[src/rtl/params_pkg.sv]
// Shared memory-side types and arbiter enums for the L1-to-memory path.
package params_pkg;

  localparam int PADDR_W = 32;
  localparam int LINE_W  = 128;

  typedef logic [PADDR_W-1:0] paddr_t;
  typedef logic [LINE_W-1:0]  cacheline_t;

  typedef enum logic {
    ARB_FIXED = 1'b0,
    ARB_RR    = 1'b1
  } arb_mode_e;

  typedef logic [1:0] arb_state_t;

  localparam arb_state_t IDLE      = 2'd0;
  localparam arb_state_t ISSUE     = 2'd1;
  localparam arb_state_t WAIT_RESP = 2'd2;

  // Index/counter width that never collapses to zero bits.
  function automatic int clog2_min1(input int value);
    return (value <= 2) ? 1 : $clog2(value);
  endfunction

endpackage

[src/rtl/rr_picker.sv]
// Combinational winner select: lowest set index (fixed) or first set index at/after rr_ptr (round-robin).
// Zero latency; emits no grant when no request is set.
module rr_picker
  import params_pkg::*;
#(
  parameter int        NUM_REQ  = 2,
  parameter arb_mode_e ARB_MODE = ARB_FIXED,
  parameter int        ID_W     = clog2_min1(NUM_REQ)
) (
  input  logic [NUM_REQ-1:0] req_i,
  input  logic [ID_W-1:0]    rr_ptr_i,
  output logic [NUM_REQ-1:0] gnt_o,
  output logic [ID_W-1:0]    gnt_id_o,
  output logic               gnt_vld_o
);

  logic [2*NUM_REQ-1:0] dbl_req;
  int unsigned          base;
  logic                 found;

  always_comb begin
    gnt_o    = '0;
    gnt_id_o = '0;
    found    = 1'b0;
    base     = (ARB_MODE == ARB_RR) ? 32'(rr_ptr_i) : 32'd0;
    // Rotating the doubled vector puts rr_ptr at bit 0, so the first set bit is the winner.
    dbl_req  = {req_i, req_i} >> base;
    for (int k = 0; k < NUM_REQ; k++) begin
      if (!found && dbl_req[k]) begin
        found    = 1'b1;
        gnt_id_o = ID_W'((base + 32'(k)) % 32'(NUM_REQ));
      end
    end
    if (found) begin
      gnt_o[gnt_id_o] = 1'b1;
    end
    gnt_vld_o = found;
  end

endmodule

[src/rtl/mem_arbiter_rr.sv]
// Shares one cacheline memory port among NUM_REQ requesters, one transaction in flight, optional timeout.
// Grant one cycle after request, earliest response one cycle after grant; requesters hold req_valid until req_gnt.
module mem_arbiter_rr
  import params_pkg::*;
#(
  parameter int        NUM_REQ        = 2,
  parameter arb_mode_e ARB_MODE       = ARB_FIXED,
  parameter int        TIMEOUT_CYCLES = 0,
  parameter int        TO_W           = clog2_min1(TIMEOUT_CYCLES + 1),
  parameter int        ID_W           = clog2_min1(NUM_REQ)
) (
  input  logic                       clk,
  input  logic                       rst,
  input  logic [NUM_REQ-1:0]         req_valid,
  input  logic [NUM_REQ-1:0]         req_we,
  input  paddr_t     [NUM_REQ-1:0]   req_addr,
  input  cacheline_t [NUM_REQ-1:0]   req_wdata,
  output logic [NUM_REQ-1:0]         req_gnt,
  output cacheline_t                 req_rdata,
  output logic [NUM_REQ-1:0]         req_rvalid,
  output logic [NUM_REQ-1:0]         req_err,
  output logic                       mem_req,
  output logic                       mem_we,
  output paddr_t                     mem_addr,
  output cacheline_t                 mem_wdata,
  input  cacheline_t                 mem_rdata,
  input  logic                       mem_rvalid,
  output logic                       busy,
  output logic [ID_W-1:0]            owner_id
);

  localparam logic [TO_W-1:0] TO_LAST = TO_W'((TIMEOUT_CYCLES > 0) ? TIMEOUT_CYCLES - 1 : 0);

  arb_state_t       state_q, state_d;
  logic [ID_W-1:0]  owner_q, owner_d;
  logic [ID_W-1:0]  rr_ptr_q, rr_ptr_d;
  logic [TO_W-1:0]  to_cnt_q, to_cnt_d;
  logic             cmd_we_q, cmd_we_d;
  paddr_t           cmd_addr_q, cmd_addr_d;
  cacheline_t       cmd_wdata_q, cmd_wdata_d;

  logic [NUM_REQ-1:0] pick_gnt;
  logic [ID_W-1:0]    pick_id;
  logic               pick_vld;
  logic               timeout_hit;

  rr_picker #(
    .NUM_REQ  (NUM_REQ),
    .ARB_MODE (ARB_MODE),
    .ID_W     (ID_W)
  ) u_picker (
    .req_i     (req_valid),
    .rr_ptr_i  (rr_ptr_q),
    .gnt_o     (pick_gnt),
    .gnt_id_o  (pick_id),
    .gnt_vld_o (pick_vld)
  );

  assign timeout_hit = (TIMEOUT_CYCLES > 0) && (to_cnt_q == TO_LAST);

  always_comb begin
    state_d     = state_q;
    owner_d     = owner_q;
    rr_ptr_d    = rr_ptr_q;
    to_cnt_d    = to_cnt_q;
    cmd_we_d    = cmd_we_q;
    cmd_addr_d  = cmd_addr_q;
    cmd_wdata_d = cmd_wdata_q;
    req_gnt     = '0;
    req_rvalid  = '0;
    req_err     = '0;
    mem_req     = 1'b0;

    case (state_q)
      IDLE: begin
        if (pick_vld) begin
          state_d     = ISSUE;
          owner_d     = pick_id;
          rr_ptr_d    = (pick_id == ID_W'(NUM_REQ - 1)) ? '0 : pick_id + 1'b1;
          cmd_we_d    = 1'b0;
          cmd_addr_d  = '0;
          cmd_wdata_d = '0;
          for (int i = 0; i < NUM_REQ; i++) begin
            if (pick_gnt[i]) begin
              cmd_we_d    = req_we[i];
              cmd_addr_d  = req_addr[i];
              cmd_wdata_d = req_wdata[i];
            end
          end
        end
      end

      ISSUE: begin
        req_gnt[owner_q] = 1'b1;
        mem_req          = 1'b1;
        to_cnt_d         = '0;
        state_d          = WAIT_RESP;
      end

      WAIT_RESP: begin
        // A response arriving on the expiry cycle still completes normally.
        if (mem_rvalid) begin
          req_rvalid[owner_q] = 1'b1;
          state_d             = IDLE;
        end else if (timeout_hit) begin
          req_err[owner_q] = 1'b1;
          state_d          = IDLE;
        end else begin
          to_cnt_d = to_cnt_q + 1'b1;
        end
      end

      default: state_d = IDLE;
    endcase
  end

  always_ff @(posedge clk or negedge rst) begin
    if (!rst) begin
      state_q     <= IDLE;
      owner_q     <= '0;
      rr_ptr_q    <= '0;
      to_cnt_q    <= '0;
      cmd_we_q    <= 1'b0;
      cmd_addr_q  <= '0;
      cmd_wdata_q <= '0;
    end else begin
      state_q     <= state_d;
      owner_q     <= owner_d;
      rr_ptr_q    <= (ARB_MODE == ARB_RR) ? rr_ptr_d : '0;
      to_cnt_q    <= to_cnt_d;
      cmd_we_q    <= cmd_we_d;
      cmd_addr_q  <= cmd_addr_d;
      cmd_wdata_q <= cmd_wdata_d;
    end
  end

  assign mem_we    = cmd_we_q;
  assign mem_addr  = cmd_addr_q;
  assign mem_wdata = cmd_wdata_q;
  assign req_rdata = mem_rdata;
  assign busy      = (state_q != IDLE);
  assign owner_id  = owner_q;

endmodule
[config.mk]
export PLATFORM = ihp-sg13g2
export DESIGN_NAME = mem_arbiter_rr
export DESIGN_NICKNAME = d
export VERILOG_FILES = /design/src/rtl/params_pkg.sv /design/src/rtl/rr_picker.sv /design/src/rtl/mem_arbiter_rr.sv
export SDC_FILE = /design/constraint.sdc
export NUM_CORES = 1
export LEC_CHECK = 0
export BUFFER_PORTS_ARGS = -buffer_cell sg13g2_buf_4
export CAP_MARGIN = 20
export CELL_PAD_IN_SITES_DETAIL_PLACEMENT = 1
export CELL_PAD_IN_SITES_GLOBAL_PLACEMENT = 2
export CORE_ASPECT_RATIO = 1.5
export CORE_MARGIN = 17
export CORE_UTILIZATION = 25
export DETAILED_ROUTE_END_ITERATION = 8
export GPL_ROUTABILITY_DRIVEN = 0
export GPL_TIMING_DRIVEN = 0
export PLACE_DENSITY = 0.84
export SYNTH_ARGS = -nofsm -noshare
export SYNTH_HDL_FRONTEND = slang
export SYNTH_HIERARCHICAL = 1
export SYNTH_SLANG_ARGS = --single-unit
[constraint.sdc]
create_clock -name clk -period 1.06 [get_ports clk]
set_clock_uncertainty 0.05 [all_clocks]
set_input_delay 0 -clock clk [delete_from_list [all_inputs] [get_ports clk]]
set_output_delay 0 -clock clk [all_outputs]
set_load 0.01 [all_outputs]
[ihp-sg13g2_excerpts/config.mk]
# Some lines of ihp-sg13g2/config.mk
# The design's config.mk overrides what is set with ?=.
export DONT_USE_CELLS += \
sg13g2_lgcp_1 \
sg13g2_sighold \
sg13g2_slgcp_1 \
sg13g2_dfrbp_2
export MIN_ROUTING_LAYER    ?= Metal2
export MAX_ROUTING_LAYER    ?= Metal5
[ihp-sg13g2_excerpts/tech.lef]
# Some lines of ihp-sg13g2/lef/sg13g2_tech.lef
LAYER Metal2
  TYPE ROUTING ;
  DIRECTION VERTICAL ;
  PITCH 0.48 ;
  WIDTH 0.20 ;
END Metal2
LAYER Metal3
  TYPE ROUTING ;
  DIRECTION HORIZONTAL ;
  PITCH 0.42 ;
  WIDTH 0.20 ;
END Metal3
LAYER Metal4
  TYPE ROUTING ;
  DIRECTION VERTICAL ;
  PITCH 0.48 ;
  WIDTH 0.20 ;
END Metal4
LAYER Metal5
  TYPE ROUTING ;
  DIRECTION HORIZONTAL ;
  PITCH 0.42 ;
  WIDTH 0.20 ;
END Metal5
# Some lines of ihp-sg13g2/lef/sg13g2_stdcell.lef
SITE CoreSite
  CLASS CORE ;
  SIZE 0.48 BY 3.78 ;
END CoreSite
[ihp-sg13g2_excerpts/setRC.tcl]
# Some lines of ihp-sg13g2/setRC.tcl
# kohm/um and pF/um, for estimates until the routed wires are extracted.
set_layer_rc -layer Metal2 -resistance 2.53519E-03 -capacitance 1.69121E-04
set_layer_rc -layer Metal3 -resistance 1.54329E-03 -capacitance 1.82832E-04
set_layer_rc -layer Metal4 -resistance 6.31424E-04 -capacitance 1.66454E-04
set_layer_rc -layer Metal5 -resistance 6.84051E-04 -capacitance 8.57431E-05
set_wire_rc -signal -resistance 2.07259E-03 -capacitance 1.73072E-04
set_wire_rc -clock -resistance 2.48603E-03 -capacitance 1.44812E-04
[ihp-sg13g2_excerpts/cells.lib]
/* Excerpt of the cell library that the flow read, with its values unchanged. It holds, for a
   selection of cell families, the type with the most total area after synthesis of run 1. Some
   cells of the worst setup path after synthesis of run 1 are included. Some of that path's arcs
   have their delay table, with only the index points near the path's slews and loads. Of an arc's
   conditions, only those that set its delay on the path are kept. The other tables are samples, cut
   to their first index points. Everything else is left out. */
/* ihp-sg13g2/lib/sg13g2_stdcell_typ_1p20V_25C.lib */
library (sg13g2_stdcell_typ_1p20V_25C) {
  delay_model : table_lookup;
  capacitive_load_unit (1,pf);
  leakage_power_unit : "1pW";
  time_unit : "1ns";
  voltage_unit : "1V";
  input_threshold_pct_fall : 50;
  input_threshold_pct_rise : 50;
  nom_temperature : 25;
  nom_voltage : 1.2;
  output_threshold_pct_fall : 50;
  output_threshold_pct_rise : 50;
  slew_lower_threshold_pct_fall : 20;
  slew_lower_threshold_pct_rise : 20;
  slew_upper_threshold_pct_fall : 80;
  slew_upper_threshold_pct_rise : 80;
  operating_conditions (sg13g2_stdcell_typ_1p20V_25C) {
    process : 1;
    temperature : 25;
    voltage : 1.2;
  }
  power_lut_template (POWER_7x7ds1) {
    variable_1 : input_transition_time;
    variable_2 : total_output_net_capacitance;
  }
  lu_table_template (TIMING_DELAY_7x7ds1) {
    variable_1 : input_net_transition;
    variable_2 : total_output_net_capacitance;
  }
  power_lut_template (passive_POWER_7x1ds1) {
    variable_1 : input_transition_time;
  }
  cell (sg13g2_buf_1) {
    area : 7.2576;
    cell_leakage_power : 110.317;
    pin (X) {
      direction : "output";
      function : "A";
    }
    pin (A) {
      direction : "input";
      capacitance : 0.00226339;
    }
  }
  cell (sg13g2_buf_16) {
    area : 45.36;
    pin (X) {
      direction : "output";
      function : "A";
      timing () {
        related_pin : "A";
        timing_sense : positive_unate;
        timing_type : combinational;
        cell_rise (TIMING_DELAY_7x7ds1) {
          index_1 ("0.0186, 0.0966");
          index_2 ("0.001, 0.3744");
          values ( \
            "0.0559696, 0.129942", \
            "0.09361, 0.168776" \
          );
        }
      }
    }
    pin (A) {
      direction : "input";
      capacitance : 0.0170499;
    }
  }
  cell (sg13g2_buf_8) {
    area : 23.5872;
    pin (X) {
      direction : "output";
      function : "A";
      timing () {
        related_pin : "A";
        timing_sense : positive_unate;
        timing_type : combinational;
        cell_rise (TIMING_DELAY_7x7ds1) {
          index_1 ("0.0186, 0.0966, 0.174");
          index_2 ("0.001, 0.1872");
          values ( \
            "0.0558704, 0.128711", \
            "0.0936785, 0.167695", \
            "0.118276, 0.194256" \
          );
        }
      }
    }
    pin (A) {
      direction : "input";
      capacitance : 0.00856578;
    }
  }
  cell (sg13g2_dfrbpq_1) {
    area : 48.9888;
    cell_leakage_power : 510.516;
    pin (Q) {
      direction : "output";
      function : "IQ";
      timing () {
        related_pin : "CLK";
        timing_sense : non_unate;
        timing_type : rising_edge;
        cell_fall (TIMING_DELAY_7x7ds1) {
          index_1 ("0.0186, 0.0966, 0.174");
          index_2 ("0.001, 0.0234");
          values ( \
            "0.154285, 0.209118", \
            "0.191894, 0.246853", \
            "0.217177, 0.272107" \
          );
        }
      }
    }
    pin (CLK) {
      direction : "input";
      capacitance : 0.00276968;
      internal_power () {
        rise_power (passive_POWER_7x1ds1) {
          index_1 ("0.0186, 0.0966, 0.174");
          values ( \
            "0.0110468, 0.0106605, 0.0106869" \
          );
        }
      }
    }
    pin (D) {
      direction : "input";
      capacitance : 0.00141962;
    }
    pin (RESET_B) {
      direction : "input";
      capacitance : 0.00508666;
    }
    ff (IQ,IQN) {
      clear : "RESET_B'";
      clocked_on : "CLK";
      next_state : "D";
    }
  }
  cell (sg13g2_mux2_1) {
    area : 18.144;
    cell_leakage_power : 246.339;
    pin (X) {
      direction : "output";
      function : "(!S*A0)+(S*A1)";
      timing () {
        related_pin : "S";
        timing_sense : negative_unate;
        timing_type : combinational;
        when : "(A0 * !A1)";
        cell_fall (TIMING_DELAY_7x7ds1) {
          index_1 ("0.0186, 0.0966, 0.174");
          index_2 ("0.001, 0.0234");
          values ( \
            "0.138607, 0.204684", \
            "0.171992, 0.237997", \
            "0.193266, 0.259153" \
          );
        }
      }
      internal_power () {
        related_pin : "S";
        rise_power (POWER_7x7ds1) {
          index_1 ("0.0186, 0.0966");
          index_2 ("0.001, 0.0234");
          values ( \
            "0.00907677, 0.00945737", \
            "0.00898543, 0.00934673" \
          );
        }
      }
    }
    pin (A0) {
      direction : "input";
      capacitance : 0.00278055;
    }
    pin (A1) {
      direction : "input";
      capacitance : 0.00288461;
    }
    pin (S) {
      direction : "input";
      capacitance : 0.00505031;
    }
  }
  cell (sg13g2_nand2_1) {
    area : 7.2576;
    cell_leakage_power : 81.2456;
    pin (Y) {
      direction : "output";
      function : "!(A*B)";
    }
    pin (A) {
      direction : "input";
      capacitance : 0.00288593;
    }
    pin (B) {
      direction : "input";
      capacitance : 0.00297812;
    }
  }
  cell (sg13g2_nor2_2) {
    area : 10.8864;
    pin (Y) {
      direction : "output";
      function : "!(A+B)";
      timing () {
        related_pin : "B";
        timing_sense : negative_unate;
        timing_type : combinational;
        cell_rise (TIMING_DELAY_7x7ds1) {
          index_1 ("0.0186, 0.0966");
          index_2 ("0.001, 0.0234");
          values ( \
            "0.0310609, 0.0993172", \
            "0.0515849, 0.133242" \
          );
        }
      }
    }
    pin (A) {
      direction : "input";
      capacitance : 0.00580332;
    }
    pin (B) {
      direction : "input";
      capacitance : 0.00560432;
    }
  }
  cell (sg13g2_o21ai_1) {
    area : 9.072;
    cell_leakage_power : 126.64;
    pin (Y) {
      direction : "output";
      function : "!((A1+A2)*B1)";
    }
    pin (A1) {
      direction : "input";
      capacitance : 0.00337155;
    }
    pin (A2) {
      direction : "input";
      capacitance : 0.0033406;
    }
    pin (B1) {
      direction : "input";
      capacitance : 0.00320963;
    }
  }
  cell (sg13g2_or2_1) {
    area : 9.072;
    pin (X) {
      direction : "output";
      function : "(A+B)";
      timing () {
        related_pin : "A";
        timing_sense : positive_unate;
        timing_type : combinational;
        cell_fall (TIMING_DELAY_7x7ds1) {
          index_1 ("0.0186, 0.0966");
          index_2 ("0.001, 0.0234");
          values ( \
            "0.0927283, 0.157376", \
            "0.122088, 0.187558" \
          );
        }
      }
    }
    pin (A) {
      direction : "input";
      capacitance : 0.00246875;
    }
    pin (B) {
      direction : "input";
      capacitance : 0.00229712;
    }
  }
}
# == Yosys cells after proc, flatten, opt, wreduce, memory -nomap -nowiden ==
# Cells that the tools add are included.
# classes
order_cmp,4
eq_ne,4
mux,21
reduce_logical,8
# op_table
operator,count
128-bit 2-to-1 mux,2
32-bit 2-to-1 mux,2
2-bit 2-to-1 mux,6
1-bit 2-to-1 mux,8
2-bit one-hot mux with 3 select lines,1
1-bit by 2-bit < comparator with 1-bit output (second input constant),2
2-bit inequality test (second input constant),2
2-bit AND reduction,2
1-bit logical AND,3
1-bit demux with 1-bit select,2
2-bit by 1-bit == test with 1-bit output (second input constant),1
2-bit == test (second input constant),1
1-bit greater-or-equal comparator (second input constant),2
2-bit logical NOT,1
2-bit nonzero test,1
1-bit logical NOT,1
# totals
register_bits,164
input_bits,455
output_inout_bits,298
elab_cells,42

# == Depth between registers and ports, before layout ==
# Gate-level depths: netlist of run 1.
# depth
depth_word,11
depth_mapped,8
mapped_depth_nobuf,4

# == Hierarchy ==
# The synthesis of run 1 kept the hierarchy.
# modules_own_cells
module,instances,cells_each,area_per_inst_um2,seq_area_each_um2
mem_arbiter_rr,1,1025,16875.7,8034.2
rr_picker,1,4,32.7,0.0

# == Worst setup path before layout of run 1 ==
# No wires, ideal clock.
# synth_timing
path_type,reg2reg
from,register state_q[1]
to,register cmd_wdata_q[22] (netlist: mem_wdata[22])
setup_ns,0.122
arrival_ns,0.788
required_time_ns,0.888
setup_slack_ns,0.100
path_stages_with_launch,7
path_buffers,3
period_less_slack_ns,0.960
cell_sequence,dfrbpq_1 > or2_1 > nor2_2 > buf_8 > buf_16 > buf_16 > mux2_1
# synth_via
elab_chain_cells,2
# synth_lines
item,line,text
start: declaration,mem_arbiter_rr.sv:34,"arb_state_t state_q, state_d;"
start signal: assignment,mem_arbiter_rr.sv:127,state_q <= state_d;
2-bit logical NOT,mem_arbiter_rr.sv:74,case (state_q)
2-bit AND reduction (no source line),-,
end signal: assignment,mem_arbiter_rr.sv:133,cmd_wdata_q <= cmd_wdata_d;
end: declaration,mem_arbiter_rr.sv:40,"cacheline_t cmd_wdata_q, cmd_wdata_d;"
# No other way between the ends.
# A chain may end at the register's enable or synchronous reset.

# == Final worst setup path of run 1 ==
# layout_timing
from,register state_q[1]
to,register cmd_addr_q[21] (netlist: mem_addr[21])
# layout_via
elab_chain_cells,2
# layout_lines
item,line,text
2-bit logical NOT,mem_arbiter_rr.sv:74,
2-bit AND reduction (no source line),-,
end signal: assignment,mem_arbiter_rr.sv:132,cmd_addr_q <= cmd_addr_d;
end: declaration,mem_arbiter_rr.sv:39,"paddr_t cmd_addr_q, cmd_addr_d;"
# No other way between the ends.

# == Cells and area after synthesis of run 1, for the excerpt's cell types ==
# synth_cell_usage
cell_type,count,total_area_um2
dfrbpq_1,164,8034.2
mux2_1,162,2939.3
nand2_1,322,2336.9
o21ai_1,162,1469.7
buf_1,139,1008.8
buf_16,8,362.9
buf_8,3,70.8
or2_1,2,18.1
nor2_2,1,10.9
types not in the excerpt (9),66,656.8
total,1029,16908.4

# == Cell delays on the worst setup path before layout of run 1 ==
# No wires, ideal clock.
# synth_launch
path_type,reg2reg
launch_clock_arrival_ns,0.0000
# synth_path_arcs
cell_type,arc,edge_in_out,in_slew_ns,fanout,load_cap_pF,arc_delay_ns
dfrbpq_1,CLK to Q,rise to fall,0.0000,3,0.0076,0.1615
or2_1,A to X,fall to fall,0.0334,2,0.0155,0.1401
nor2_2,B to Y,fall to rise,0.0639,1,0.0087,0.0692
buf_8,A to X,rise to rise,0.0611,10,0.0569,0.0986
buf_16,A to X,rise to rise,0.0430,10,0.1366,0.0948
buf_16,A to X,rise to rise,0.0483,10,0.0510,0.0803
mux2_1,S to X,rise to fall,0.0279,1,0.0014,0.1438
# synth_path_end
arrival_ns,0.7881
required_time_ns,0.8882
setup_slack_ns,0.1000

==> out/results.tsv, run 1 <==
stage	metric	value	unit
placed_design	IO Port Bufs	622	
worst_setup_path	R2R Path Start	state_q[1]	
clock_network	clk slew on worst S/H paths	20	ps
logic_synthesis	register area share after synthesis	47.5	%
logic_synthesis	Mapped Avg Cell Area	16.4	um^2
global_route	largest net degree at the start of global routing	17	
routing	Max Used Layer	Metal5	
worst_setup_path	worst reg-to-reg path cell count	9	
worst_setup_path	CP bufs+invs	6	
worst_setup_path	CP Max Fanout	8	
floorplan	area of the die	0.0868	mm^2
power	Power, Total	36.6	mW
floorplan	Rows	83	
clock_network	CTS Root Cell	buf_16	
floorplan	core area	0.0664	mm^2
logic_synthesis	top cells by area, synth	dfrbpq_1 48%, mux2_1 17%, nand2_1 14%, o21ai_1 8.7%, buf_1 6.0%	
routing	Routed WL per cell	41.9	um
timing	Max Slew Vio Count	0	
logic_synthesis	Post-synth top cells	322 x nand2_1, 164 x dfrbpq_1, 162 x mux2_1, 162 x o21ai_1, 139 x buf_1	
run_status	status	finished, violations left	
timing	Final period util	119	%
timing	Tmin final	1260	ps
worst_setup_path	Worst path slowest cell	dfrbpq_2	
routing	Metal3 WL	41900	um
logic_synthesis	Synth Flop Type	dfrbpq_1	
routing	vias per cell	5.66	
floorplan	n_taps	0	
worst_setup_path	crit start category	register	
clock_network	clock latency on the worst-skew pair	290	ps
timing	Slew HR	88.8	%
worst_setup_path	CP cell instances	or2_1 > nor2_2 > buf_8 > buf_16 > buf_2 > buf_16 > buf_8 > buf_16 > mux2_1	
worst_setup_path	reg-to-reg setup timing slack	-200	ps
job	MaxCap Viol Count	0	
clock_network	# clock sinks	164	
timing	Max Fclk	796	MHz
worst_setup_path	Crit path max-delay family	buffers and inverters	
logic_synthesis	#FFs+latches synth	164	
logic_synthesis	most common cell in the netlist	nand2_1	
floorplan	Initial Util	25.5	%
timing	RSZ-0062 raised after global routing	true	
logic_synthesis	Synth area leader	dfrbpq_1	
routing	Routed Antenna Nets	0	
global_route	antenna violations before repair	0	
cells_and_area	Area growth syn-to-layout	110	%
logic_synthesis	Post-Syn Area	0.0169	mm^2
routing	Routed WL	90300	um
worst_setup_path	crit path capture type	register	
global_route	Remaining Overflow, GRT	0	
global_route	first-pass GRT wire length	125000	um
worst_setup_path	max incr delay on CP	180	ps
timing	Final WS setup	-197	ps
worst_setup_path	CP dominant cell by count	buf_16	
timing	Finish-stage setup viols	155	
worst_setup_path	FF-to-FF End	mem_addr[21]	
global_route	number of global-route vias before repair	13100	
cells_and_area	final instance area	0.0356	mm^2
routing	routed length on Metal2	45200	um
logic_synthesis	Yosys top cell area share	47.5	%
power	leakage	2160	nW
cells_and_area	Final Util	53.6	%
clock_network	CTS HTree Levels	5	
timing	Final Hold Viols	0	
routing	number of vias after detailed routing	12200	
global_route	Total GRT Usage	13.4	%
hold_path	Hold Crit Class	input port to async pin	
cells_and_area	Antenna diodes	0	
timing	max-fanout violation count	1	
placed_design	DPL Wire Length	60400	um
floorplan	die height	353	um
placed_design	dpl ws	-1440	ps
clock_network	CTS Buf Count	49	
logic_synthesis	Yosys warnings	4	
placed_design	dpl cell area	0.0267	mm^2
logic_synthesis	Yosys cell types	18	
logic_synthesis	Post-Syn Instances	1029	
routing	DR WL Metal4	3190	um
timing	measured slew at the worst slew-check pin	280	ps
clock_network	clock tree from TritonCTS	done	
clock_network	worst-case clock buffer depth	3	
cells_and_area	share of post-route cells with drive strength above 1	37.4	%
cells_and_area	Layout Nets	2607	
power	pwr/cell area	1030	mW/mm^2
routing	# DRC	0	
routing	DRT iter0 DRCs	647	
worst_setup_path	worst path arrival time	1370	ps
worst_setup_path	WP data required	1180	ps
floorplan	IO Count	753	
floorplan	chip width	246	um
worst_setup_path	WS Path Type	register to register	
power	VDD IR max	0.0260	V
run_status	violated checks	fanout limit, setup timing	
routing	First-pass DRT Iterations	4	
## worst reg2reg max path: stages, from the launching register on
cell,delay [ps]
dfrbpq_2,180
or2_1,140
nor2_2,80
buf_8,90
buf_16,70
buf_2,100
buf_16,90
buf_8,80
buf_16,70
mux2_1,180
## state kept, by name, indices dropped and copies added (netlist names)
name       count
mem_addr      32
mem_wdata    128
mem_we         1
owner_id       1
state_q        2
## how the worst max path moves through the flow
stage                     from            end  slack, ps  depth (start not counted)
floorplan           state_q[1]  mem_wdata[22]        100                          6
global placement           rst   mem_addr[17]       -490                          1
detailed placement  state_q[1]  mem_wdata[83]      -1440                          9
CTS                 state_q[1]  mem_wdata[82]       -170                          9
global route        state_q[1]   mem_addr[21]       -260                          9
finish              state_q[1]   mem_addr[21]       -200                          9
## logic make-up after synthesis
| logic type | after synthesis | share of synthesized area [%] |
|---|---|---|
| multiplexers | 162 | 17.4 |
| other | 1 | 0.0429 |
| flip-flops | 164 | 47.5 |
| AO/OA/AOI/OAI | 162 | 8.69 |
| AND/OR/NAND/NOR | 332 | 14.4 |
| buffers and inverters | 208 | 12.0 |
## final cells by class
type                            instances  area, um^2
Buffer                                202        2030
Inverter                                4        23.6
Clock buffer                           49        2220
Multi-Input combinational cell        656        6860
Sequential cell                       164        8040
Fill cell                            4213       30800
Clock inverter                          4        21.8
Tie cell                                2        14.5
Timing Repair Buffer                 1073       16400
## layout by cell type (no fill, tap or decap), types with 2 or more instances in the layout
master / instances
buf_16: 79
buf_1: 202
nand2_1: 322
buf_8: 21
mux2_1: 161
or2_1: 2
nand2b_2: 2
inv_1: 7
nor3_2: 2
buf_2: 65
tielo: 2
o21ai_1: 162
dlygate4sd3_1: 324
buf_4: 633
dfrbpq_1: 163
## routing by layer
metal | up-vias | GRT usage, %
Metal1 | 5647 | -
Metal2 | 6084 | 32.2
Metal3 | 451 | 21.7
Metal4 | 11 | 0.854
Metal5 | - | 0
## where the power goes
group          total (mW)  internal, mW  switching [mW]
clock network        9.29          6.70            2.59
registers            13.2          12.1            1.11
logic                14.2          9.13            5.04
## per-stage QoR
step | TNS (ps) | hold slack [ps] | cells
2_1_floorplan | 0 | 16.9 | 1030
3_3_place_gp | -73660 | 74.4 | 1652
3_5_place_dp | -153950 | 75.5 | 1750
4_1_cts | -14330 | 76.2 | 2145
5_1_grt | -27690 | 49.8 | 2154
6_report | -18460 | 43.0 | 2154
## repair_timing
action                                  in CTS  in global routing
hold endpoints to repair                   163                  0
hold buffers                               324                  0
gates resized for setup                    103                 42
setup buffers                               18                 13
pin swaps                                    2                  2
endpoints found under the setup margin     190                173
No activity file was read; power rests on OpenSTA's default activity.
==> run 2, diff against run 1 <==
CELL_PAD_IN_SITES_GLOBAL_PLACEMENT = 1   (was 2)
CORE_UTILIZATION = 32   (was 25)
PLACE_DENSITY = 0.85   (was 0.84)
==> run 2 against run 1 <==
  * The flow still finishes with violations (fanout limit, setup timing)
  * Critical path depth is 1 higher
  * Combinational power barely moved
  * Hold slack improved by 32 ps
  * Global-route usage is 4.4 points higher
  * Total power shrank 5.0%
  * Cell area is 2.2% lower
  * Count of clock-buffer cells in the layout unchanged
  * Utilization grew 14 points
  * Sequential share of layout area grew 0.52 points
  * Maximum frequency shrank 3.7%
  * Sequential power barely moved
  * Sequential cell count is the same
  * Critical endpoint is now mem_wdata[27]
  * Highest routed layer unchanged
==> out/results.tsv, run 2 (synthesis results as in run 1) <==
stage	metric	value	unit	change
timing	RSZ-0062 raised after global routing	true		
clock_network	CTS Buf Count	49		unchanged
global_route	antenna violations before repair	1		+1
timing	max-fanout violation count	1		unchanged
routing	# DRC	0		unchanged
routing	number of vias after detailed routing	13800		+14%
worst_setup_path	crit path capture type	register		
routing	Routed Antenna Nets	0		unchanged
power	part of the power in registers	38.5	%	+2.5 points
clock_network	clock tree from TritonCTS	done		
floorplan	area of the die	0.0699	mm^2	-19%
power	Psw	9.27	mW	+6.0%
routing	vias per cell	6.42		+13%
global_route	first-pass GRT wire length	134000	um	+6.9%
power	VDD IR max	0.0119	V	-54%
power	pwr/cell area	1000	mW/mm^2	-2.8%
worst_setup_path	Crit. path cell count	10		+1
worst_setup_path	worst reg-to-reg path cell count	8		-1
cells_and_area	most frequent cells in the layout	633 x buf_4, 324 x dlygate4sd3_1, 322 x nand2_1		
clock_network	clock latency on the worst-skew pair	370	ps	+80 ps
cells_and_area	share of post-route cells with drive strength above 1	36.6	%	-0.78 points
clock_network	worst-case clock buffer depth	3		unchanged
power	leakage	1250	nW	-42%
routing	DRT iter0 DRCs	1305		+100%
timing	Slew HR	88.8	%	about the same
run_status	status	finished, violations left		
cells_and_area	Antenna diodes	0		unchanged
clock_network	CTS Root Cell	buf_8		
clock_network	# clock sinks	164		unchanged
floorplan	Initial Util	32.7	%	+7.3 points
worst_setup_path	crit start category	input port		
routing	First-pass DRT Iterations	4		unchanged
routing	Routed WL per cell	49.0	um	+17%
global_route	largest net degree at the start of global routing	17		unchanged
cells_and_area	max FFs per register	128		unchanged
worst_setup_path	worst path arrival time	1500	ps	+130 ps
power	power share of the clock group	19.9	%	-5.5 points
floorplan	die height	316	um	-10%
cells_and_area	Multi-input gate area	0.00687	mm^2	about the same
timing	Max Fclk	767	MHz	-3.7%
placed_design	dpl cell area	0.0267	mm^2	about the same
timing	Min Hold Slack	75.2	ps	+32.2 ps
worst_setup_path	WP data required	1250	ps	+70 ps
timing	Final Hold Viols	0		unchanged
timing	Final WS setup	-245	ps	-47.7 ps
hold_path	hold path cells	2		
floorplan	Rows	73		-12%
cells_and_area	FF+latch area	0.00804	mm^2	about the same
worst_setup_path	WS Path Type	input port to register		
worst_setup_path	max incr delay on CP	240	ps	+60 ps
cells_and_area	Area growth syn-to-layout	106	%	
timing	Final period util	123	%	+4.5 points
cells_and_area	commonest non-fill, non-tap cell in the layout	buf_4		
power	Switching Fraction	26.6	%	+2.8 points
worst_setup_path	CP cell instances	buf_4 > buf_1 > buf_4 > buf_8 > buf_2 > buf_2 > buf_1 > nand2_1 > o21ai_1 > mux2_1		
worst_setup_path	CP Max Fanout	8		unchanged
clock_network	clk slew on worst S/H paths	30	ps	about the same
placed_design	IO Port Bufs	622		unchanged
cells_and_area	Layout Nets	2609		+0.077%
floorplan	IO Count	753		unchanged
floorplan	chip width	222	um	-10%
cells_and_area	final instance area	0.0348	mm^2	-2.2%
worst_setup_path	Worst path slowest cell	buf_1		
placed_design	DPL Wire Length	59000	um	-2.4%
timing	Tmin final	1300	ps	+47.7 ps
cells_and_area	# fillers	3114		-26%
worst_setup_path	Crit path max-delay family	buffers and inverters		
timing	Max Slew Vio Count	0		unchanged
global_route	number of global-route vias before repair	13900		+5.9%
floorplan	core area	0.0517	mm^2	-22%
routing	Routed WL	106000	um	+17%
floorplan	n_taps	0		unchanged
timing	Finish-stage setup viols	163		+5.2%
global_route	Total GRT Usage	17.8	%	+4.4 points
run_status	violated checks	fanout limit, setup timing		
power	Comb power frac	41.6	%	+2.9 points
timing	measured slew at the worst slew-check pin	280	ps	-0.391 ps
global_route	Remaining Overflow, GRT	0		unchanged
job	MaxCap Viol Count	0		unchanged
hold_path	Hold Crit Class	input port to output pin		
clock_network	CTS HTree Levels	5		unchanged
power	Internal Power	25.5	mW	-8.4%
worst_setup_path	CP bufs+invs	7		+1
[run 2: cell count changes in the layout (fill, tap and decap cells not counted), moves of 14 or more]
| cell | before | now |
|---|---|---|
| buf_2 | 65 | 51 |
| buf_16 | 79 | 46 |
| buf_1 | 202 | 222 |
| buf_8 | 21 | 50 |
[run 2: worst paths after layout]
check	from	slack, ps	endpoint
max in group asynchronous	rst	80	mem_wdata[16]
min reg2reg	mem_wdata[47]	270	mem_wdata[47]
min in group asynchronous	rst	160	mem_wdata[8]
max reg2reg	state_q[1]	-190	mem_wdata[5]
min	mem_rdata[9]	80	req_rdata[9]
max	req_valid[0]	-240	mem_wdata[27]
[run 2: layout make-up]
class / count / area share (%)
buffer: 203 / 6.04
clock buffer: 49 / 4.32
clock inverter: 4 / 0.0626
tie: 2 / 0.0417
multi-input combinational: 656 / 19.7
timing repair buffer: 1074 / 46.6
inverter: 4 / 0.0678
sequential: 164 / 23.1
[run 2: what timing repair did]
| item | CTS | global route |
|---|---|---|
| cloned | 0 | 0 |
| endpoints found under the setup margin | 168 | 171 |
| pin swaps | 2 | 2 |
| setup buffers | 19 | 11 |
| gates resized for setup | 73 | 51 |
| hold buffers | 324 | 0 |
| hold endpoints to repair | 163 | 0 |
[run 2: routing by layer]
layer | wire [um] | global-route usage [%] | vias to the layer above | share of wire [%]
Metal3 | 41700 | 25.2 | 926 | 39
Metal5 | 45 | 0 | - | 0.043
Metal1 | - | - | 5668 | -
Metal2 | 55200 | 46.7 | 7240 | 52
Metal4 | 8710 | 1.43 | 9 | 8.2
[run 2: metrics by stage]
step | setup WS (ps) | setup TNS (ps) | utilization [%] | total power, mW | std cells
after floorplan | 100 | 0 | - | 17.8 | 1030
after global placement | -434 | -65560 | 50.2 | 23.2 | 1652
after detailed placement | -1320 | -139920 | 51.6 | 23.8 | 1752
after CTS | -151 | -10520 | 66.3 | 32.4 | 2148
after global routing | -255 | -29530 | 67.3 | 35.7 | 2156
final | -245 | -19810 | 67.3 | 34.8 | 2156
[run 2: power by group through the flow]
stage | registers, mW | clock network, mW | logic, mW
after floorplan | 13.3 | 0 | 4.47
after global placement | 13.0 | 0 | 10.2
after detailed placement | 13.1 | 0 | 10.7
after CTS | 13.0 | 6.67 | 12.7
after global routing | 13.6 | 7.18 | 15.0
final | 13.4 | 6.91 | 14.5
==> run 3, diff against run 2 <==
--- a/config.mk
+++ b/config.mk
@@ -6,5 +6,5 @@
 export NUM_CORES = 1
 export LEC_CHECK = 0
-export BUFFER_PORTS_ARGS = -buffer_cell sg13g2_buf_4
+export BUFFER_PORTS_ARGS = -buffer_cell sg13g2_buf_2
 export CAP_MARGIN = 20
 export CELL_PAD_IN_SITES_DETAIL_PLACEMENT = 1
==> constraint.sdc (replaced) <==
create_clock -name clk -period 1.06 [get_ports clk]
set_clock_uncertainty 0.05 [all_clocks]
set_input_delay 0.159 -clock clk [delete_from_list [all_inputs] [get_ports clk]]
set_output_delay 0.159 -clock clk [all_outputs]
set_load 0.01 [all_outputs]
==> run 3 against run 2 <==
  * The flow still finishes with violations (fanout limit, setup timing)
  * Wire length decreased by 13%
  * Die area unchanged
  * Register-to-register slack improved by 20 ps
  * Critical path depth grew 1
  * Count of clock-buffer cells in the layout unchanged
  * Non-clock buffer count shrank 87
  * Combinational power shrank 12%
  * Maximum frequency grew 0.90%
  * First-iteration DRC count shrank 25%
  * Sequential cell count did not move
  * Largest power group is now registers
==> out/results.tsv, run 3 (synthesis results as in run 1) <==
stage	metric	value	unit	change
timing	Final period util	122	%	-1.1 points
floorplan	Initial Util	32.7	%	unchanged
clock_network	CTS Root Cell	buf_8		
placed_design	dpl cell area	0.0233	mm^2	-13%
floorplan	IO Count	753		unchanged
worst_setup_path	CP cell instances	buf_2 > nor2b_1 > buf_1 > buf_4 > buf_4 > buf_4 > buf_2 > buf_1 > nand2_1 > o21ai_1 > mux2_1		
clock_network	CTS Buf Count	49		unchanged
worst_setup_path	CP bufs+invs	7		unchanged
hold_path	hold path cells	4		+2
worst_setup_path	WP data required	1270	ps	+20 ps
clock_network	clk slew on worst S/H paths	30	ps	about the same
cells_and_area	max FFs per register	128		unchanged
job	MaxCap Viol Count	0		unchanged
worst_setup_path	crit start category	input port		
power	leakage	1440	nW	+15%
worst_setup_path	worst reg-to-reg path cell count	9		+1
routing	vias per cell	6.18		-3.8%
timing	RSZ-0062 raised after global routing	true		
global_route	antenna violations before repair	0		-1
global_route	Total GRT Usage	15.1	%	-2.7 points
timing	Final Hold Viols	0		unchanged
power	pwr/cell area	1090	mW/mm^2	+8.6%
power	VDD IR max	0.0263	V	+120%
worst_setup_path	reg-to-reg setup timing slack	-170	ps	+20 ps
worst_setup_path	WS Path Type	input port to register		
floorplan	Rows	73		unchanged
global_route	Remaining Overflow, GRT	0		unchanged
placed_design	dpl ws	-1320	ps	+7.03 ps
worst_setup_path	R2R Path Start	state_q[1]		
global_route	number of global-route vias before repair	12600		-9.7%
run_status	violated checks	fanout limit, setup timing		
floorplan	core area	0.0517	mm^2	unchanged
worst_setup_path	Crit path max-delay family	buffers and inverters		
cells_and_area	Area growth syn-to-layout	78.6	%	
routing	number of vias after detailed routing	12800		-7.7%
placed_design	IO Port Bufs	622		unchanged
timing	Final WS setup	-233	ps	+11.6 ps
clock_network	clock tree from TritonCTS	done		
worst_setup_path	max incr delay on CP	230	ps	about the same
timing	Slew HR	87.9	%	-0.93 points
cells_and_area	most frequent cells in the layout	693 x buf_2, 322 x nand2_1, 236 x dlygate4sd3_1		
routing	Routed Antenna Nets	0		unchanged
routing	routed length on Metal2	49400	um	-11%
routing	DRT iter0 DRCs	975		-25%
placed_design	DPL Wire Length	56300	um	-4.5%
timing	Finish-stage setup viols	133		-18%
worst_setup_path	worst path arrival time	1500	ps	about the same
timing	max-fanout violation count	1		unchanged
floorplan	die height	316	um	unchanged
routing	Routed WL per cell	44.3	um	-9.5%
timing	Setup TNS Final	-15090	ps	+4720 ps
clock_network	clock latency on the worst-skew pair	380	ps	about the same
timing	Max Fclk	773	MHz	+0.90%
hold_path	Hold Crit Class	input port to register		
routing	# DRC	0		unchanged
worst_setup_path	CP Max Fanout	8		unchanged
cells_and_area	commonest non-fill, non-tap cell in the layout	buf_2		
floorplan	n_taps	0		unchanged
worst_setup_path	CP dominant cell by count	buf_4		
run_status	status	finished, violations left		
power	Power, Total	32.8	mW	-5.7%
worst_setup_path	FF-to-FF End	mem_addr[11]		
hold_path	hold path startpoint	req_addr[62]		
timing	Tmin final	1290	ps	-11.6 ps
routing	DR WL Metal4	6180	um	-29%
worst_setup_path	crit path capture type	register		
global_route	largest net degree at the start of global routing	17		unchanged
floorplan	chip width	222	um	unchanged
placed_design	dpl cells	1750		-0.11%
routing	First-pass DRT Iterations	4		unchanged
cells_and_area	share of post-route cells with drive strength above 1	39.4	%	+2.7 points
global_route	first-pass GRT wire length	115000	um	-14%
routing	Metal3 WL	36200	um	-13%
cells_and_area	Finished Layout Cells	2069		-4.0%
clock_network	# clock sinks	164		unchanged
cells_and_area	final instance area	0.0302	mm^2	-13%
cells_and_area	Antenna diodes	0		unchanged
clock_network	CTS HTree Levels	5		unchanged
timing	measured slew at the worst slew-check pin	303	ps	+23.3 ps
routing	Routed WL	91700	um	-13%
timing	Max Slew Vio Count	0		unchanged
worst_setup_path	Worst path slowest cell	buf_1		
cells_and_area	Layout Nets	2522		-3.3%
hold_path	Hold EP	mem_addr[30]		
floorplan	area of the die	0.0699	mm^2	unchanged
clock_network	worst-case clock buffer depth	3		unchanged
-- run 3: worst max-delay path by stage --
stage	from	endpoint	slack (ps)	cells past startpoint
finish	req_valid[1]	mem_wdata[24]	-230	11
global route	state_q[0]	mem_req	-320	4
CTS	state_q[0]	mem_wdata[64]	-150	9
detailed placement	req_valid[0]	mem_wdata[89]	-1320	11
global placement	rst	mem_wdata[4]	-1500	1
floorplan	req_valid[1]	mem_wdata[100]	60	7
-- run 3: area by class of cell --
class	instances	area, um^2
Tie cell	2	14.5
Timing Repair Buffer	990	11800
Multi-Input combinational cell	656	6860
Inverter	4	21.8
Clock buffer	49	1500
Clock inverter	4	21.8
Sequential cell	164	8040
Buffer	200	1990
Fill cell	3391	21500
-- run 3: through the flow --
step	util (%)	hold WS, ps
after floorplan	-	191
after global placement	43.7	257
after detailed placement	45.0	259
after CTS	56.9	0.0789
after global routing	58.5	-33.1
final	58.5	18.2
-- run 3: timing repair --
action                                  4_1_cts  5_1_grt
gates resized for setup                     128       40
hold endpoints to repair                    113       20
setup buffers                                29       12
endpoints found under the setup margin      186      171
pin swaps                                     2        4
hold buffers                                205       31
-- run 3: per-layer routing --
layer   vias to the layer above  share of wire (%)  global-route usage, %
Metal5                        -             0.0054                      0
Metal4                        2                6.7                   1.22
Metal3                      699                 39                   21.9
Metal2                     6593                 54                   39.0
Metal1                     5483                  -                      -
-- run 3: worst min-delay path: cells and delay by family --
kind,cells,cell delay [ps]
mux,1,110
buf+inv,1,60
compound gates,1,50
simple gates,1,40
-- run 3: power breakdown --
part / internal, mW / switching (mW)
Clock: 4.50 / 2.31
Combinational: 7.76 / 5.03
Sequential: 12.1 / 1.17
Total: 24.3 / 8.51
